File: config.mk
export PLATFORM = ihp-sg13g2
export DESIGN_NAME = spi_host
export DESIGN_NICKNAME = d
export VERILOG_FILES = /design/src/rtl/kolibri_pkg.sv /design/src/rtl/spi_baud.sv /design/src/rtl/spi_host.sv
export SDC_FILE = /design/constraint.sdc
export NUM_CORES = 1
export LEC_CHECK = 0
export ABC_AREA = 1
export BUFFER_PORTS_ARGS = -buffer_cell sg13g2_buf_2
export CAP_MARGIN = 25
export CORE_MARGIN = 20
export CORE_UTILIZATION = 45
export DETAILED_ROUTE_END_ITERATION = 10
export PLACE_DENSITY_LB_ADDON = 0.05
export SETUP_SLACK_MARGIN = 0.02
export SYNTH_ARGS = -nofsm -noshare
export SYNTH_HDL_FRONTEND = slang
export SYNTH_HIERARCHICAL = 1
export SYNTH_SLANG_ARGS = --single-unit
File: constraint.sdc
create_clock -name MHZ48 -period 3.2 [get_ports MHZ48]
set_clock_uncertainty 0.05 [all_clocks]
set_input_delay 0.8 -clock MHZ48 [delete_from_list [all_inputs] [get_ports MHZ48]]
set_output_delay 0.8 -clock MHZ48 [all_outputs]
set_load 0.01 [all_outputs]
File: src/rtl/kolibri_pkg.sv
// kolibri_pkg: definitions shared by the SPI host block and its sub-modules.
//   - CPU register offsets within the $FE30-$FE33 window
//   - STATUS register bit positions and a STATUS byte builder
//   - reset constants for the DATA and DIV registers
//   - SPI transfer FSM state encoding
package kolibri_pkg;

    // Register offsets (A[1:0])
    localparam logic [1:0] REG_DATA = 2'd0;
    localparam logic [1:0] REG_CTRL = 2'd1;   // CTRL on write, STATUS on read
    localparam logic [1:0] REG_DIV  = 2'd2;
    localparam logic [1:0] REG_RSVD = 2'd3;

    // STATUS bit positions
    localparam int STAT_BUSY = 7;
    localparam int STAT_OVR  = 6;
    localparam int STAT_SS1  = 1;
    localparam int STAT_SS0  = 0;

    // Reset values: DIV=59 gives 400 kHz SCLK from 48 MHz
    localparam logic [7:0] DIV_RESET  = 8'd59;
    localparam logic [7:0] DATA_RESET = 8'hFF;

    // Transfer FSM: LOW/HIGH name the current SCLK level
    typedef enum logic [1:0] {
        IDLE = 2'd0,
        LOW  = 2'd1,
        HIGH = 2'd2
    } spiState_t;

    // Assemble the STATUS byte; unused bits read as zero
    function automatic logic [7:0] statusByte(input logic busy, input logic ovr,
                                              input logic [1:0] ss);
        logic [7:0] s;
        s            = 8'h00;
        s[STAT_BUSY] = busy;
        s[STAT_OVR]  = ovr;
        s[STAT_SS1]  = ss[1];
        s[STAT_SS0]  = ss[0];
        return s;
    endfunction

endpackage

File: src/rtl/spi_baud.sv
// spi_baud: SCLK half-period timer.
//   clk   - master clock
//   rst   - asynchronous active-high reset
//   clear - restart the half-period from zero (used at transfer start)
//   div   - half-period length minus one (1..256 cycles)
//   tick  - high for one cycle at the end of every div+1 cycle period
module spi_baud
    import kolibri_pkg::*;
(
    input  logic       clk,
    input  logic       rst,
    input  logic       clear,
    input  logic [7:0] div,
    output logic       tick
);

    logic [7:0] cnt_r;

    // ">=" so a DIV lowered below the running count cannot cause a 256-cycle wrap
    assign tick = (cnt_r >= div);

    // Half-period counter: 0..div, restarted by clear
    always_ff @(posedge clk or posedge rst) begin
        if (rst) begin
            cnt_r <= 8'd0;
        end else if (clear) begin
            cnt_r <= 8'd0;
        end else if (tick) begin
            cnt_r <= 8'd0;
        end else begin
            cnt_r <= cnt_r + 8'd1;
        end
    end

endmodule

File: src/rtl/spi_host.sv
// spi_host: 6309 bus-attached SPI master for two SD card slots (mode 0, MSB first).
//   MHZ48        - master clock          RES   - async active-high reset
//   nSPICS       - register select (low) nE    - bus strobe, low = data phase
//   RW           - 1 read / 0 write      A     - register offset
//   DIN / DOUT   - CPU write / read data DOE   - read data output enable
//   SCLK / MOSI  - SPI clock and data    MISO  - SPI data in
//   nSD0 / nSD1  - SD card chip selects (active-low)
module spi_host
    import kolibri_pkg::*;
(
    input  logic       MHZ48,
    input  logic       RES,
    input  logic       nSPICS,
    input  logic       nE,
    input  logic       RW,
    input  logic [1:0] A,
    input  logic [7:0] DIN,
    output logic [7:0] DOUT,
    output logic       DOE,
    output logic       SCLK,
    output logic       MOSI,
    input  logic       MISO,
    output logic       nSD0,
    output logic       nSD1
);

    spiState_t  state_r;
    logic       nE_r;
    logic       wrPend_r;
    logic [1:0] wrAddr_r;
    logic [7:0] wrData_r;
    logic       busy_r;
    logic       ovr_r;
    logic [7:0] shift_r;
    logic [2:0] bitCnt_r;
    logic [7:0] data_r;
    logic [7:0] div_r;
    logic [1:0] ss_r;
    logic [7:0] readMux_s;

    logic wrDetect_s;
    logic rdStatusEnd_s;
    logic startXfer_s;
    logic wrAccept_s;
    logic wrBlocked_s;
    logic tick_s;

    // End of a bus cycle is the rising edge of nE seen against its registered copy
    assign wrDetect_s    = ~nE_r & nE & ~nSPICS & ~RW;
    assign rdStatusEnd_s = ~nE_r & nE & ~nSPICS & RW & (A == REG_CTRL);

    // busy_r is still 1 in the cycle the transfer ends, so a coinciding write is refused
    assign wrAccept_s  = wrPend_r & ~busy_r;
    assign wrBlocked_s = wrPend_r & busy_r & (wrAddr_r != REG_RSVD);
    assign startXfer_s = wrAccept_s & (wrAddr_r == REG_DATA) & (state_r == IDLE);

    spi_baud u_baud (
        .clk   (MHZ48),
        .rst   (RES),
        .clear (startXfer_s),
        .div   (div_r),
        .tick  (tick_s)
    );

    // Capture the write at the nE rising edge; it is committed one cycle later
    always_ff @(posedge MHZ48 or posedge RES) begin
        if (RES) begin
            nE_r     <= 1'b1;
            wrPend_r <= 1'b0;
            wrAddr_r <= 2'd0;
            wrData_r <= 8'h00;
        end else begin
            nE_r     <= nE;
            wrPend_r <= wrDetect_s;
            if (wrDetect_s) begin
                wrAddr_r <= A;
                wrData_r <= DIN;
            end else begin
                wrAddr_r <= wrAddr_r;
                wrData_r <= wrData_r;
            end
        end
    end

    // Register file: CTRL (selects), DIV, and the sticky overrun flag
    always_ff @(posedge MHZ48 or posedge RES) begin
        if (RES) begin
            ss_r  <= 2'b00;
            nSD0  <= 1'b1;
            nSD1  <= 1'b1;
            div_r <= DIV_RESET;
            ovr_r <= 1'b0;
        end else begin
            if (wrAccept_s && (wrAddr_r == REG_CTRL)) begin
                ss_r <= wrData_r[1:0];
                nSD0 <= ~wrData_r[0];
                nSD1 <= ~wrData_r[1];
            end else begin
                ss_r <= ss_r;
                nSD0 <= nSD0;
                nSD1 <= nSD1;
            end
            if (wrAccept_s && (wrAddr_r == REG_DIV)) begin
                div_r <= wrData_r;
            end else begin
                div_r <= div_r;
            end
            // Setting wins over clearing should both ever coincide
            if (wrBlocked_s) begin
                ovr_r <= 1'b1;
            end else if (rdStatusEnd_s) begin
                ovr_r <= 1'b0;
            end else begin
                ovr_r <= ovr_r;
            end
        end
    end

    // Transfer FSM with registered SCLK/MOSI/BUSY and the received-byte register
    always_ff @(posedge MHZ48 or posedge RES) begin
        if (RES) begin
            state_r  <= IDLE;
            SCLK     <= 1'b0;
            MOSI     <= 1'b1;
            busy_r   <= 1'b0;
            shift_r  <= 8'h00;
            bitCnt_r <= 3'd0;
            data_r   <= DATA_RESET;
        end else begin
            case (state_r)
                IDLE: begin
                    if (startXfer_s) begin
                        state_r  <= LOW;
                        busy_r   <= 1'b1;
                        shift_r  <= wrData_r;
                        MOSI     <= wrData_r[7];
                        bitCnt_r <= 3'd0;
                    end else begin
                        state_r  <= IDLE;
                    end
                    SCLK <= 1'b0;
                end
                LOW: begin
                    if (tick_s) begin
                        // Rising SCLK: sample MISO; shift_r[7] becomes the next bit out
                        state_r <= HIGH;
                        SCLK    <= 1'b1;
                        shift_r <= {shift_r[6:0], MISO};
                    end else begin
                        state_r <= LOW;
                    end
                end
                HIGH: begin
                    if (tick_s) begin
                        SCLK <= 1'b0;
                        if (bitCnt_r == 3'd7) begin
                            state_r <= IDLE;
                            MOSI    <= 1'b1;
                            busy_r  <= 1'b0;
                            data_r  <= shift_r;
                        end else begin
                            state_r  <= LOW;
                            MOSI     <= shift_r[7];
                            bitCnt_r <= bitCnt_r + 3'd1;
                        end
                    end else begin
                        state_r <= HIGH;
                    end
                end
                default: begin
                    state_r <= IDLE;
                    SCLK    <= 1'b0;
                    MOSI    <= 1'b1;
                    busy_r  <= 1'b0;
                end
            endcase
        end
    end

    assign DOE = ~nSPICS & ~nE & RW;

    // Combinational read mux; DOUT idles at zero outside a read data phase
    always_comb begin
        readMux_s = 8'h00;
        case (A)
            REG_DATA: readMux_s = data_r;
            REG_CTRL: readMux_s = statusByte(busy_r, ovr_r, ss_r);
            REG_DIV:  readMux_s = div_r;
            REG_RSVD: readMux_s = 8'h00;
            default:  readMux_s = 8'h00;
        endcase
        if (DOE) begin
            DOUT = readMux_s;
        end else begin
            DOUT = 8'h00;
        end
    end

endmodule

File: ihp-sg13g2_excerpts/config.mk
# From ihp-sg13g2/config.mk (excerpt)
# A value set with ?= is a default, which the design's own settings replace.
export DONT_USE_CELLS += \
sg13g2_lgcp_1 \
sg13g2_sighold \
sg13g2_slgcp_1 \
sg13g2_dfrbp_2
export IO_PLACER_V ?= Metal2
export IO_PLACER_H ?= Metal3
export MIN_ROUTING_LAYER    ?= Metal2
export MAX_ROUTING_LAYER    ?= Metal5
File: ihp-sg13g2_excerpts/tech.lef
# From ihp-sg13g2/lef/sg13g2_tech.lef (excerpt)
LAYER Metal1
  TYPE ROUTING ;
  DIRECTION HORIZONTAL ;
  PITCH 0.42 ;
  WIDTH 0.16 ;
END Metal1
LAYER Metal2
  TYPE ROUTING ;
  DIRECTION VERTICAL ;
  PITCH 0.48 ;
  WIDTH 0.20 ;
END Metal2
LAYER Metal3
  TYPE ROUTING ;
  DIRECTION HORIZONTAL ;
  PITCH 0.42 ;
  WIDTH 0.20 ;
END Metal3
LAYER Metal4
  TYPE ROUTING ;
  DIRECTION VERTICAL ;
  PITCH 0.48 ;
  WIDTH 0.20 ;
END Metal4
LAYER Metal5
  TYPE ROUTING ;
  DIRECTION HORIZONTAL ;
  PITCH 0.42 ;
  WIDTH 0.20 ;
END Metal5
# From ihp-sg13g2/lef/sg13g2_stdcell.lef (excerpt)
SITE CoreSite
  CLASS CORE ;
  SIZE 0.48 BY 3.78 ;
END CoreSite
File: ihp-sg13g2_excerpts/setRC.tcl
# From ihp-sg13g2/setRC.tcl (excerpt)
# kohm/um and pF/um, for estimates until the routed wires are extracted.
set_layer_rc -layer Metal2 -resistance 2.53519E-03 -capacitance 1.69121E-04
set_layer_rc -layer Metal3 -resistance 1.54329E-03 -capacitance 1.82832E-04
set_layer_rc -layer Metal4 -resistance 6.31424E-04 -capacitance 1.66454E-04
set_layer_rc -layer Metal5 -resistance 6.84051E-04 -capacitance 8.57431E-05
set_wire_rc -signal -resistance 2.07259E-03 -capacitance 1.73072E-04
set_wire_rc -clock -resistance 2.48603E-03 -capacitance 1.44812E-04
File: ihp-sg13g2_excerpts/cells.lib
/* Parts of the Liberty data used for synthesis and timing (excerpt, values as in the source). It
   holds, for a selection of cell families, the type with the most instances after synthesis of run
   1. Some cells of the worst setup path after synthesis of run 1 are included. Delay tables are
   given for some arcs of that path, cut to the rows and columns near its slews and loads. Of an
   arc's conditions, only those that set its delay on the path are kept. Other cells, attributes and
   tables are omitted. */
/* ihp-sg13g2/lib/sg13g2_stdcell_typ_1p20V_25C.lib */
library (sg13g2_stdcell_typ_1p20V_25C) {
  delay_model : table_lookup;
  capacitive_load_unit (1,pf);
  leakage_power_unit : "1pW";
  time_unit : "1ns";
  voltage_unit : "1V";
  input_threshold_pct_fall : 50;
  input_threshold_pct_rise : 50;
  nom_temperature : 25;
  nom_voltage : 1.2;
  output_threshold_pct_fall : 50;
  output_threshold_pct_rise : 50;
  slew_lower_threshold_pct_fall : 20;
  slew_lower_threshold_pct_rise : 20;
  slew_upper_threshold_pct_fall : 80;
  slew_upper_threshold_pct_rise : 80;
  operating_conditions (sg13g2_stdcell_typ_1p20V_25C) {
    process : 1;
    temperature : 25;
    voltage : 1.2;
  }
  lu_table_template (TIMING_DELAY_7x7ds1) {
    variable_1 : input_net_transition;
    variable_2 : total_output_net_capacitance;
  }
  cell (sg13g2_a21oi_1) {
    area : 9.072;
    pin (Y) {
      direction : "output";
      function : "!((A1*A2)+B1)";
      timing () {
        related_pin : "B1";
        timing_sense : negative_unate;
        timing_type : combinational;
        when : "(A1 * !A2)";
        cell_rise (TIMING_DELAY_7x7ds1) {
          index_1 ("0.0186, 0.0966, 0.174");
          index_2 ("0.001, 0.0234, 0.039");
          values ( \
            "0.0442518, 0.177882, 0.26846", \
            "0.0714742, 0.213119, 0.303945", \
            "0.0880628, 0.246723, 0.338496" \
          );
        }
      }
    }
    pin (A1) {
      direction : "input";
      capacitance : 0.00301392;
      rise_capacitance : 0.00298592;
      fall_capacitance : 0.00304192;
    }
    pin (A2) {
      direction : "input";
      capacitance : 0.00304949;
      rise_capacitance : 0.00309582;
      fall_capacitance : 0.00300316;
    }
    pin (B1) {
      direction : "input";
      capacitance : 0.00287829;
      rise_capacitance : 0.0029488;
      fall_capacitance : 0.00280779;
    }
  }
  cell (sg13g2_dfrbpq_1) {
    area : 48.9888;
    cell_leakage_power : 510.516;
    pin (Q) {
      direction : "output";
      function : "IQ";
    }
    pin (CLK) {
      direction : "input";
      capacitance : 0.00276968;
      rise_capacitance : 0.00296935;
      fall_capacitance : 0.00253673;
    }
    pin (D) {
      direction : "input";
      capacitance : 0.00141962;
      rise_capacitance : 0.00140953;
      fall_capacitance : 0.00142972;
    }
    pin (RESET_B) {
      direction : "input";
      capacitance : 0.00508666;
      rise_capacitance : 0.00509659;
      fall_capacitance : 0.00507838;
    }
    ff (IQ,IQN) {
      clear : "RESET_B'";
      clocked_on : "CLK";
      next_state : "D";
    }
  }
  cell (sg13g2_inv_1) {
    area : 5.4432;
    cell_leakage_power : 63.0032;
    pin (Y) {
      direction : "output";
      function : "!(A)";
      timing () {
        related_pin : "A";
        timing_sense : negative_unate;
        timing_type : combinational;
        cell_fall (TIMING_DELAY_7x7ds1) {
          index_1 ("0.0186, 0.0966, 0.174, 0.3294, 0.6408");
          index_2 ("0.001, 0.0234, 0.039");
          values ( \
            "0.0198838, 0.0721482, 0.106608", \
            "0.0396842, 0.11785, 0.155482", \
            "0.0504068, 0.151895, 0.196172", \
            "0.0639681, 0.20284, 0.259958", \
            "0.0825663, 0.278092, 0.355484" \
          );
        }
      }
    }
    pin (A) {
      direction : "input";
      capacitance : 0.00286745;
      rise_capacitance : 0.0029192;
      fall_capacitance : 0.00281571;
    }
  }
  cell (sg13g2_nand2_1) {
    area : 7.2576;
    cell_leakage_power : 81.2456;
    pin (Y) {
      direction : "output";
      function : "!(A*B)";
    }
    pin (A) {
      direction : "input";
      capacitance : 0.00288593;
      rise_capacitance : 0.00292764;
      fall_capacitance : 0.00284422;
    }
    pin (B) {
      direction : "input";
      capacitance : 0.00297812;
      rise_capacitance : 0.00309603;
      fall_capacitance : 0.0028602;
    }
  }
  cell (sg13g2_nor3_1) {
    area : 9.072;
    pin (Y) {
      direction : "output";
      function : "!(A+B+C)";
      timing () {
        related_pin : "C";
        timing_sense : negative_unate;
        timing_type : combinational;
        cell_rise (TIMING_DELAY_7x7ds1) {
          index_1 ("0.0186, 0.0966");
          index_2 ("0.001, 0.0234, 0.039");
          values ( \
            "0.05497, 0.255903, 0.392517", \
            "0.079928, 0.28532, 0.42247" \
          );
        }
      }
    }
    pin (A) {
      direction : "input";
      capacitance : 0.00301098;
      rise_capacitance : 0.00297013;
      fall_capacitance : 0.00305182;
    }
    pin (B) {
      direction : "input";
      capacitance : 0.00302226;
      rise_capacitance : 0.00301265;
      fall_capacitance : 0.00303188;
    }
    pin (C) {
      direction : "input";
      capacitance : 0.00289876;
      rise_capacitance : 0.00297618;
      fall_capacitance : 0.00282134;
    }
  }
}
The excerpt's cells in the synthesized netlist of run 1 --
Instances and area:
- nand2_1 | number 58, area 420.9 sq um
- dfrbpq_1 | number 57, area 2792.4 sq um
- inv_1 | number 56, area 304.8 sq um
- a21oi_1 | number 16, area 145.2 sq um
- nor3_1 | number 2, area 18.1 sq um
- types not in the excerpt (19) | number 130, area 1340.5 sq um
- total | number 319, area 5021.9 sq um

Cell delays on the worst setup path before layout of run 1 --
Ideal clock, no wire load.
Launch: path kind input to output, input arrival 0.8000 ns
Arc by arc:
- inv_1 | timing arc A->Y, transitions rise->fall, input slew 0.0000 ns, output load 0.0058 pF, cell delay 0.0251 ns, output arrival 0.8251 ns
- nor3_1 | timing arc C->Y, transitions fall->rise, input slew 0.0209 ns, output load 0.0129 pF, cell delay 0.1627 ns, output arrival 0.9878 ns
- inv_1 | timing arc A->Y, transitions rise->fall, input slew 0.1972 ns, output load 0.0240 pF, cell delay 0.1614 ns, output arrival 1.1492 ns
- a21oi_1 | timing arc B1->Y, transitions fall->rise, input slew 0.1159 ns, output load 0.0100 pF, cell delay 0.1342 ns, output arrival 1.2834 ns
End of the path: arrival 1.2834 ns, data required time 2.3500 ns, slack 1.0666 ns

==> results.sh, run 1 <==
export IMPL_cts_buffer_depth=2
export IMPL_ys_ff_latch=57
export IMPL_yosys_cell_types_count=24
export IMPL_fin_util_pct=53.37
export IMPL_wl_metal3_um=3609
export IMPL_slew_limit_headroom_pct=86.57
export IMPL_grt_pass1_vias=2183
export IMPL_hold_buffers=0
export IMPL_path_cells="buf_2, inv_1, nor2_1, a22oi_1, a21oi_1, buf_2"
export IMPL_seq_area_frac_synth_pct=55.60
export IMPL_grt_pass1_wl_um=13170
export IMPL_via_count=2087
export IMPL_root_buffer="buf_4"
export IMPL_wl_um=8187
export IMPL_yosysWarningCount=4
export IMPL_grt_max_degree=17
export IMPL_synthTopCellsByCount="58 x nand2_1, 57 x dfrbpq_1, 56 x inv_1"
export IMPL_drtPass1Iterations=4
export IMPL_ios=29
export IMPL_start_util_pct=46.81
export IMPL_num_tap_cells=0
export IMPL_detailedPlace_worstSlack_ps=825.1
export IMPL_fp_dieW_um=145.6
export IMPL_maxCapViolCount=0
export IMPL_place_gp_congestion=0.4614
export IMPL_area_delta_synth_final_pct=14.02
export IMPL_cts_buffers=17
export IMPL_dp_hpwl_um=6321
export IMPL_cts_tree="built"
export IMPL_leakage_nw=335.0
export IMPL_setup_viol=0
export IMPL_drt_iter0_drc=78
export IMPL_drt_metal2_wl_um=4485
export IMPL_grt_overflow=0
export IMPL_routed_wl_metal4_um=92
export IMPL_core_area_mm2=0.01073
export IMPL_post_cts_repair_setup_buffers=0
export IMPL_drive_above_1_share_pct=15.97
export IMPL_ant_nets=0
export IMPL_synth_net_count=335
export IMPL_worst_pin_slew_ps=336.7
export IMPL_max_vdd_ir_drop_mv=3.513
export IMPL_syn_area_mm2=0.005022
export IMPL_path_max_fanout=8
export IMPL_period_needed_ps=2397
export IMPL_n_fill_cell=633
export IMPL_cpMostUsedCell="buf_2"
export IMPL_pwr_density_cell_mw_per_mm2=408.1
export IMPL_critical_path_required_ps=2350
export IMPL_clock_fmax_ghz=0.4173
export IMPL_htreeDepth=4
export IMPL_fin_crit_sh_pct=74.89
export IMPL_path_clk_slew_ps=30
export IMPL_rsz0062_at_grt="no"
export IMPL_synth_top_area_share_pct=55.60
export IMPL_wl_per_cell_um=21.43
export IMPL_num_antenna_cells=0
export IMPL_start_kind="input pin"
export IMPL_portBuffers=28
export IMPL_synth_area_per_cell_um2=15.74
export IMPL_setup_tns_final_ps=0
export IMPL_via_per_inst=5.463
export IMPL_outcome="finished, violations left"
export IMPL_cp_slowest_cell="nor2_1"
export IMPL_cts_sinks=57
export IMPL_clock_latency_ps=320
export IMPL_min_path_type="reg -> reg"
export IMPL_nets=393
export IMPL_path_class="in -> out"
export IMPL_synth_main_ff_cell="dfrbpq_1"
export IMPL_rows=27
export IMPL_postCtsResizedCells=0
export IMPL_yosysTopAreaCell="dfrbpq_1"
export IMPL_drc=0
export IMPL_dieArea_mm2=0.02121
export IMPL_drv_slew=0
export IMPL_die_h_um=145.6
export IMPL_final_setup_worst_slack_ps=803.4
export IMPL_antenna_found_initial=0
export IMPL_yosysMostFrequentCell="nand2_1"
export IMPL_violations="max-fanout violations"
export IMPL_end_kind="primary output"
export IMPL_arrival_ps=1550
export IMPL_syn_inst=319
export IMPL_cpPeakStageDelay_ps=280
export IMPL_drv_fanout=1
export IMPL_grt_usage_pct=5.586
export IMPL_hold_viol_final=0
export IMPL_synth_area_leaders="dfrbpq_1 56%, nand2_1 8.4%, o21ai_1 6.9%, inv_1 6.1%, nor2_1 3.6%"
==> worst max-delay path: cells and delay by family <==
kind                   cells  cell delay, ps
and+or+nand+nor            1             280
AOI/OAI and AO/OA          2             230
buffers and inverters      3             230
==> layout make-up <==
cell class              instances  area, um^2  area share [%]
flip-flops and latches         57        2792           48.76
repair buffers                 45       377.4           6.591
multi-input cells             199        1811           31.62
inverters                      57       315.7           5.513
clock buffers                  17       391.9           6.844
clock inverters                 7       38.10          0.6654
==> layout by cell type, fill, tap and decap left out, types with 3 or more instances in the layout <==
cell type and instances:
nand2_2 9, nor2_1 25, o21ai_1 38, inv_1 63, xnor2_1 5, dfrbpq_1 57
buf_2 28, buf_8 16, a22oi_1 9, nor2b_1 9, mux2_1 5, nand3_1 7
buf_1 17, a21oi_1 16, nand2_1 58, nor2_2 3, nand2b_1 6
==> stage by stage <==
stage	cells	hold WS (ps)	area (um^2)	total power, mW
floorplan	319	207.2	5022	1.648
global placement	358	214.0	5296	1.757
detailed placement	358	218.9	5296	1.765
CTS	382	228.2	5726	2.362
global route	382	242.9	5726	2.456
finish	382	228.6	5726	2.337
==> worst paths after layout <==
check	startpoint	end	slack [ps]	cells past startpoint
worst max register to register	div_r[0]	data_r[5]	1520	19
worst min-delay path	shift_r[2]	data_r[2]	230	1
max in group asynchronous	RES	wrData_r[0]	1720	5
worst min register to register	shift_r[2]	data_r[2]	230	1
min in group asynchronous	RES	data_r[2]	710	2
worst max-delay path	A[1]	DOUT[1]	800	6
==> sequential cells by signal, summed over array words and instances (netlist names) <==
register / count
MOSI: 1
SCLK: 1
bitCnt_r: 3
busy_r: 1
data_r: 8
div_r: 8
nE_r: 1
nSD0: 1
nSD1: 1
ovr_r: 1
shift_r: 8
ss_r: 2
state_r: 2
u_baud/cnt_r: 8
wrAddr_r: 2
wrData_r: 8
wrPend_r: 1
==> per-layer routing <==
layer,vias up,global-route usage [%],part of all wire [%]
Metal1,1180,-,-
Metal2,891,13.94,55
Metal3,16,8.997,44
Metal4,0,0,1.1
Metal5,-,0,0
==> kinds of logic after synthesis <==
logic type	synth area share, %
compound gates	12.28
xor+xnor	1.734
flops	55.60
mux	1.806
simple gates	20.23
buf+inv	8.346
==> report_power, final <==
part	switching (mW)	internal, mW
clock	0.207	0.382
sequential	0.0951	1.24
combinational	0.234	0.180
No activity file was read; power rests on OpenSTA's default activity.
==> run 2: changes to the inputs <==
==> constraint.sdc (replaced) <==
create_clock -name MHZ48 -period 2.2 [get_ports MHZ48]
set_clock_uncertainty 0.05 [all_clocks]
set_input_delay 0.55 -clock MHZ48 [delete_from_list [all_inputs] [get_ports MHZ48]]
set_output_delay 0.55 -clock MHZ48 [all_outputs]
set_load 0.01 [all_outputs]
==> results.sh, run 2 (synthesis results as in run 1) <==
export IMPL_maxCapViolCount=0
export IMPL_fin_util_pct=53.53
export IMPL_core_area_mm2=0.01073
export IMPL_finalPower_mw=3.419
export IMPL_grt_max_degree=17
export IMPL_place_gp_congestion=0.4640
export IMPL_path_cells="buf_2, inv_1, nor2_1, a221oi_1, nor2_1, buf_2"
export IMPL_nets=395
export IMPL_dpl_instance_area_mm2=0.005313
export IMPL_num_tap_cells=0
export IMPL_final_cell_mix="63 x inv_1, 58 x nand2_1, 57 x dfrbpq_1"
export IMPL_setup_viol=0
export IMPL_leakage_nw=333.3
export IMPL_clock_fmax_ghz=0.5301
export IMPL_setup_tns_final_ps=0
export IMPL_dieArea_mm2=0.02121
export IMPL_critPathBufInv=3
export IMPL_via_per_inst=5.583
export IMPL_cp_slowest_cell="nor2_1"
export IMPL_clock_latency_ps=330
export IMPL_via_count=2144
export IMPL_period_needed_ps=1886
export IMPL_drtPass1Iterations=4
export IMPL_cts_buffer_depth=2
export IMPL_die_h_um=145.6
export IMPL_ant_nets=0
export IMPL_critical_path_required_ps=1600
export IMPL_slew_limit_headroom_pct=86.89
export IMPL_fp_dieW_um=145.6
export IMPL_start_kind="input pin"
export IMPL_crit_family="simple AND/OR/NAND/NOR gates"
export IMPL_wl_per_cell_um=21.80
export IMPL_num_antenna_cells=0
export IMPL_drive_above_1_share_pct=16.15
export IMPL_outcome="finished, violations left"
export IMPL_drc=0
export IMPL_grt_pass1_vias=2218
export IMPL_cts_sinks=57
export IMPL_cts_tree="built"
export IMPL_root_buffer="buf_4"
export IMPL_layout_commonest_cell="inv_1"
export IMPL_cpPeakStageDelay_ps=280
export IMPL_cts_buffers=17
export IMPL_rows=27
export IMPL_ios=29
export IMPL_pwr_density_cell_mw_per_mm2=595.4
export IMPL_finalInstanceArea_mm2=0.005743
export IMPL_drv_fanout=1
export IMPL_arrival_ps=1290
export IMPL_path_max_fanout=8
export IMPL_drt_iter0_drc=89
export IMPL_hold_viol_final=0
export IMPL_grt_usage_pct=5.722
export IMPL_start_util_pct=46.81
export IMPL_max_vdd_ir_drop_mv=5.903
export IMPL_drv_slew=0
export IMPL_grt_overflow=0
export IMPL_antenna_found_initial=0
export IMPL_wl_um=8372
export IMPL_rsz0062_at_grt="no"
export IMPL_end_kind="primary output"
export IMPL_postCtsResizedCells=0
export IMPL_post_cts_repair_setup_buffers=0
export IMPL_worst_pin_slew_ps=328.7
export IMPL_hold_buffers=0
export IMPL_fin_crit_sh_pct=85.75
export IMPL_htreeDepth=4
export IMPL_dp_hpwl_um=6279
export IMPL_min_path_type="reg -> reg"
export IMPL_violations="max-fanout violations"
export IMPL_path_class="in -> out"
export IMPL_path_clk_slew_ps=30
export IMPL_grt_pass1_wl_um=13610
export IMPL_area_delta_synth_final_pct=14.34
export IMPL_portBuffers=28
==> run 2: cell count changes in the layout (fill, tap and decap cells not counted), sizes merged <==
cell / previous run / this run
buf: 62 / 64
==> run 2: area by class of cell <==
| cell class | count | area [um^2] |
|---|---|---|
| Clock inverter | 7 | 38.10 |
| Clock buffer | 17 | 391.9 |
| Fill cell | 642 | 4986 |
| Sequential cell | 57 | 2792 |
| Multi-Input combinational cell | 199 | 1811 |
| Inverter | 57 | 315.7 |
| Timing Repair Buffer | 47 | 393.7 |
==> run 2: stage by stage <==
stage               hold slack [ps]  std cells  worst slack (ps)
floorplan                     207.2        319             535.4
global placement              213.9        360             335.7
detailed placement            213.0        360             310.6
CTS                           217.8        384             304.6
global route                  235.6        384             229.3
finish                        222.2        384             313.5
==> run 2: routing by layer <==
| layer | wire length, um | track usage [%] | vias to the layer above | share of wire (%) |
|---|---|---|---|---|
| Metal1 | - | - | 1184 | - |
| Metal2 | 4621 | 14.04 | 949 | 55 |
| Metal3 | 3714 | 9.391 | 11 | 44 |
| Metal4 | 35 | 0 | 0 | 0.42 |
| Metal5 | 0 | 0 | - | 0 |
==> run 2: final timing paths <==
path / start / end / slack [ps] / depth (start not counted)
worst max register to register: div_r[0] / data_r[5] / 510 / 17
max in group asynchronous: RES / state_r[1] / 1090 / 4
worst min register to register: shift_r[2] / data_r[2] / 220 / 1
worst max-delay path: A[1] / DOUT[0] / 310 / 6
min in group asynchronous: RES / div_r[2] / 530 / 2
worst min-delay path: shift_r[2] / data_r[2] / 220 / 1
==> run 2: where the power goes <==
part	internal [mW]	switching, mW	total, mW
clock network	0.556	0.311	0.867
logic	0.262	0.348	0.610
registers	1.80	0.139	1.94
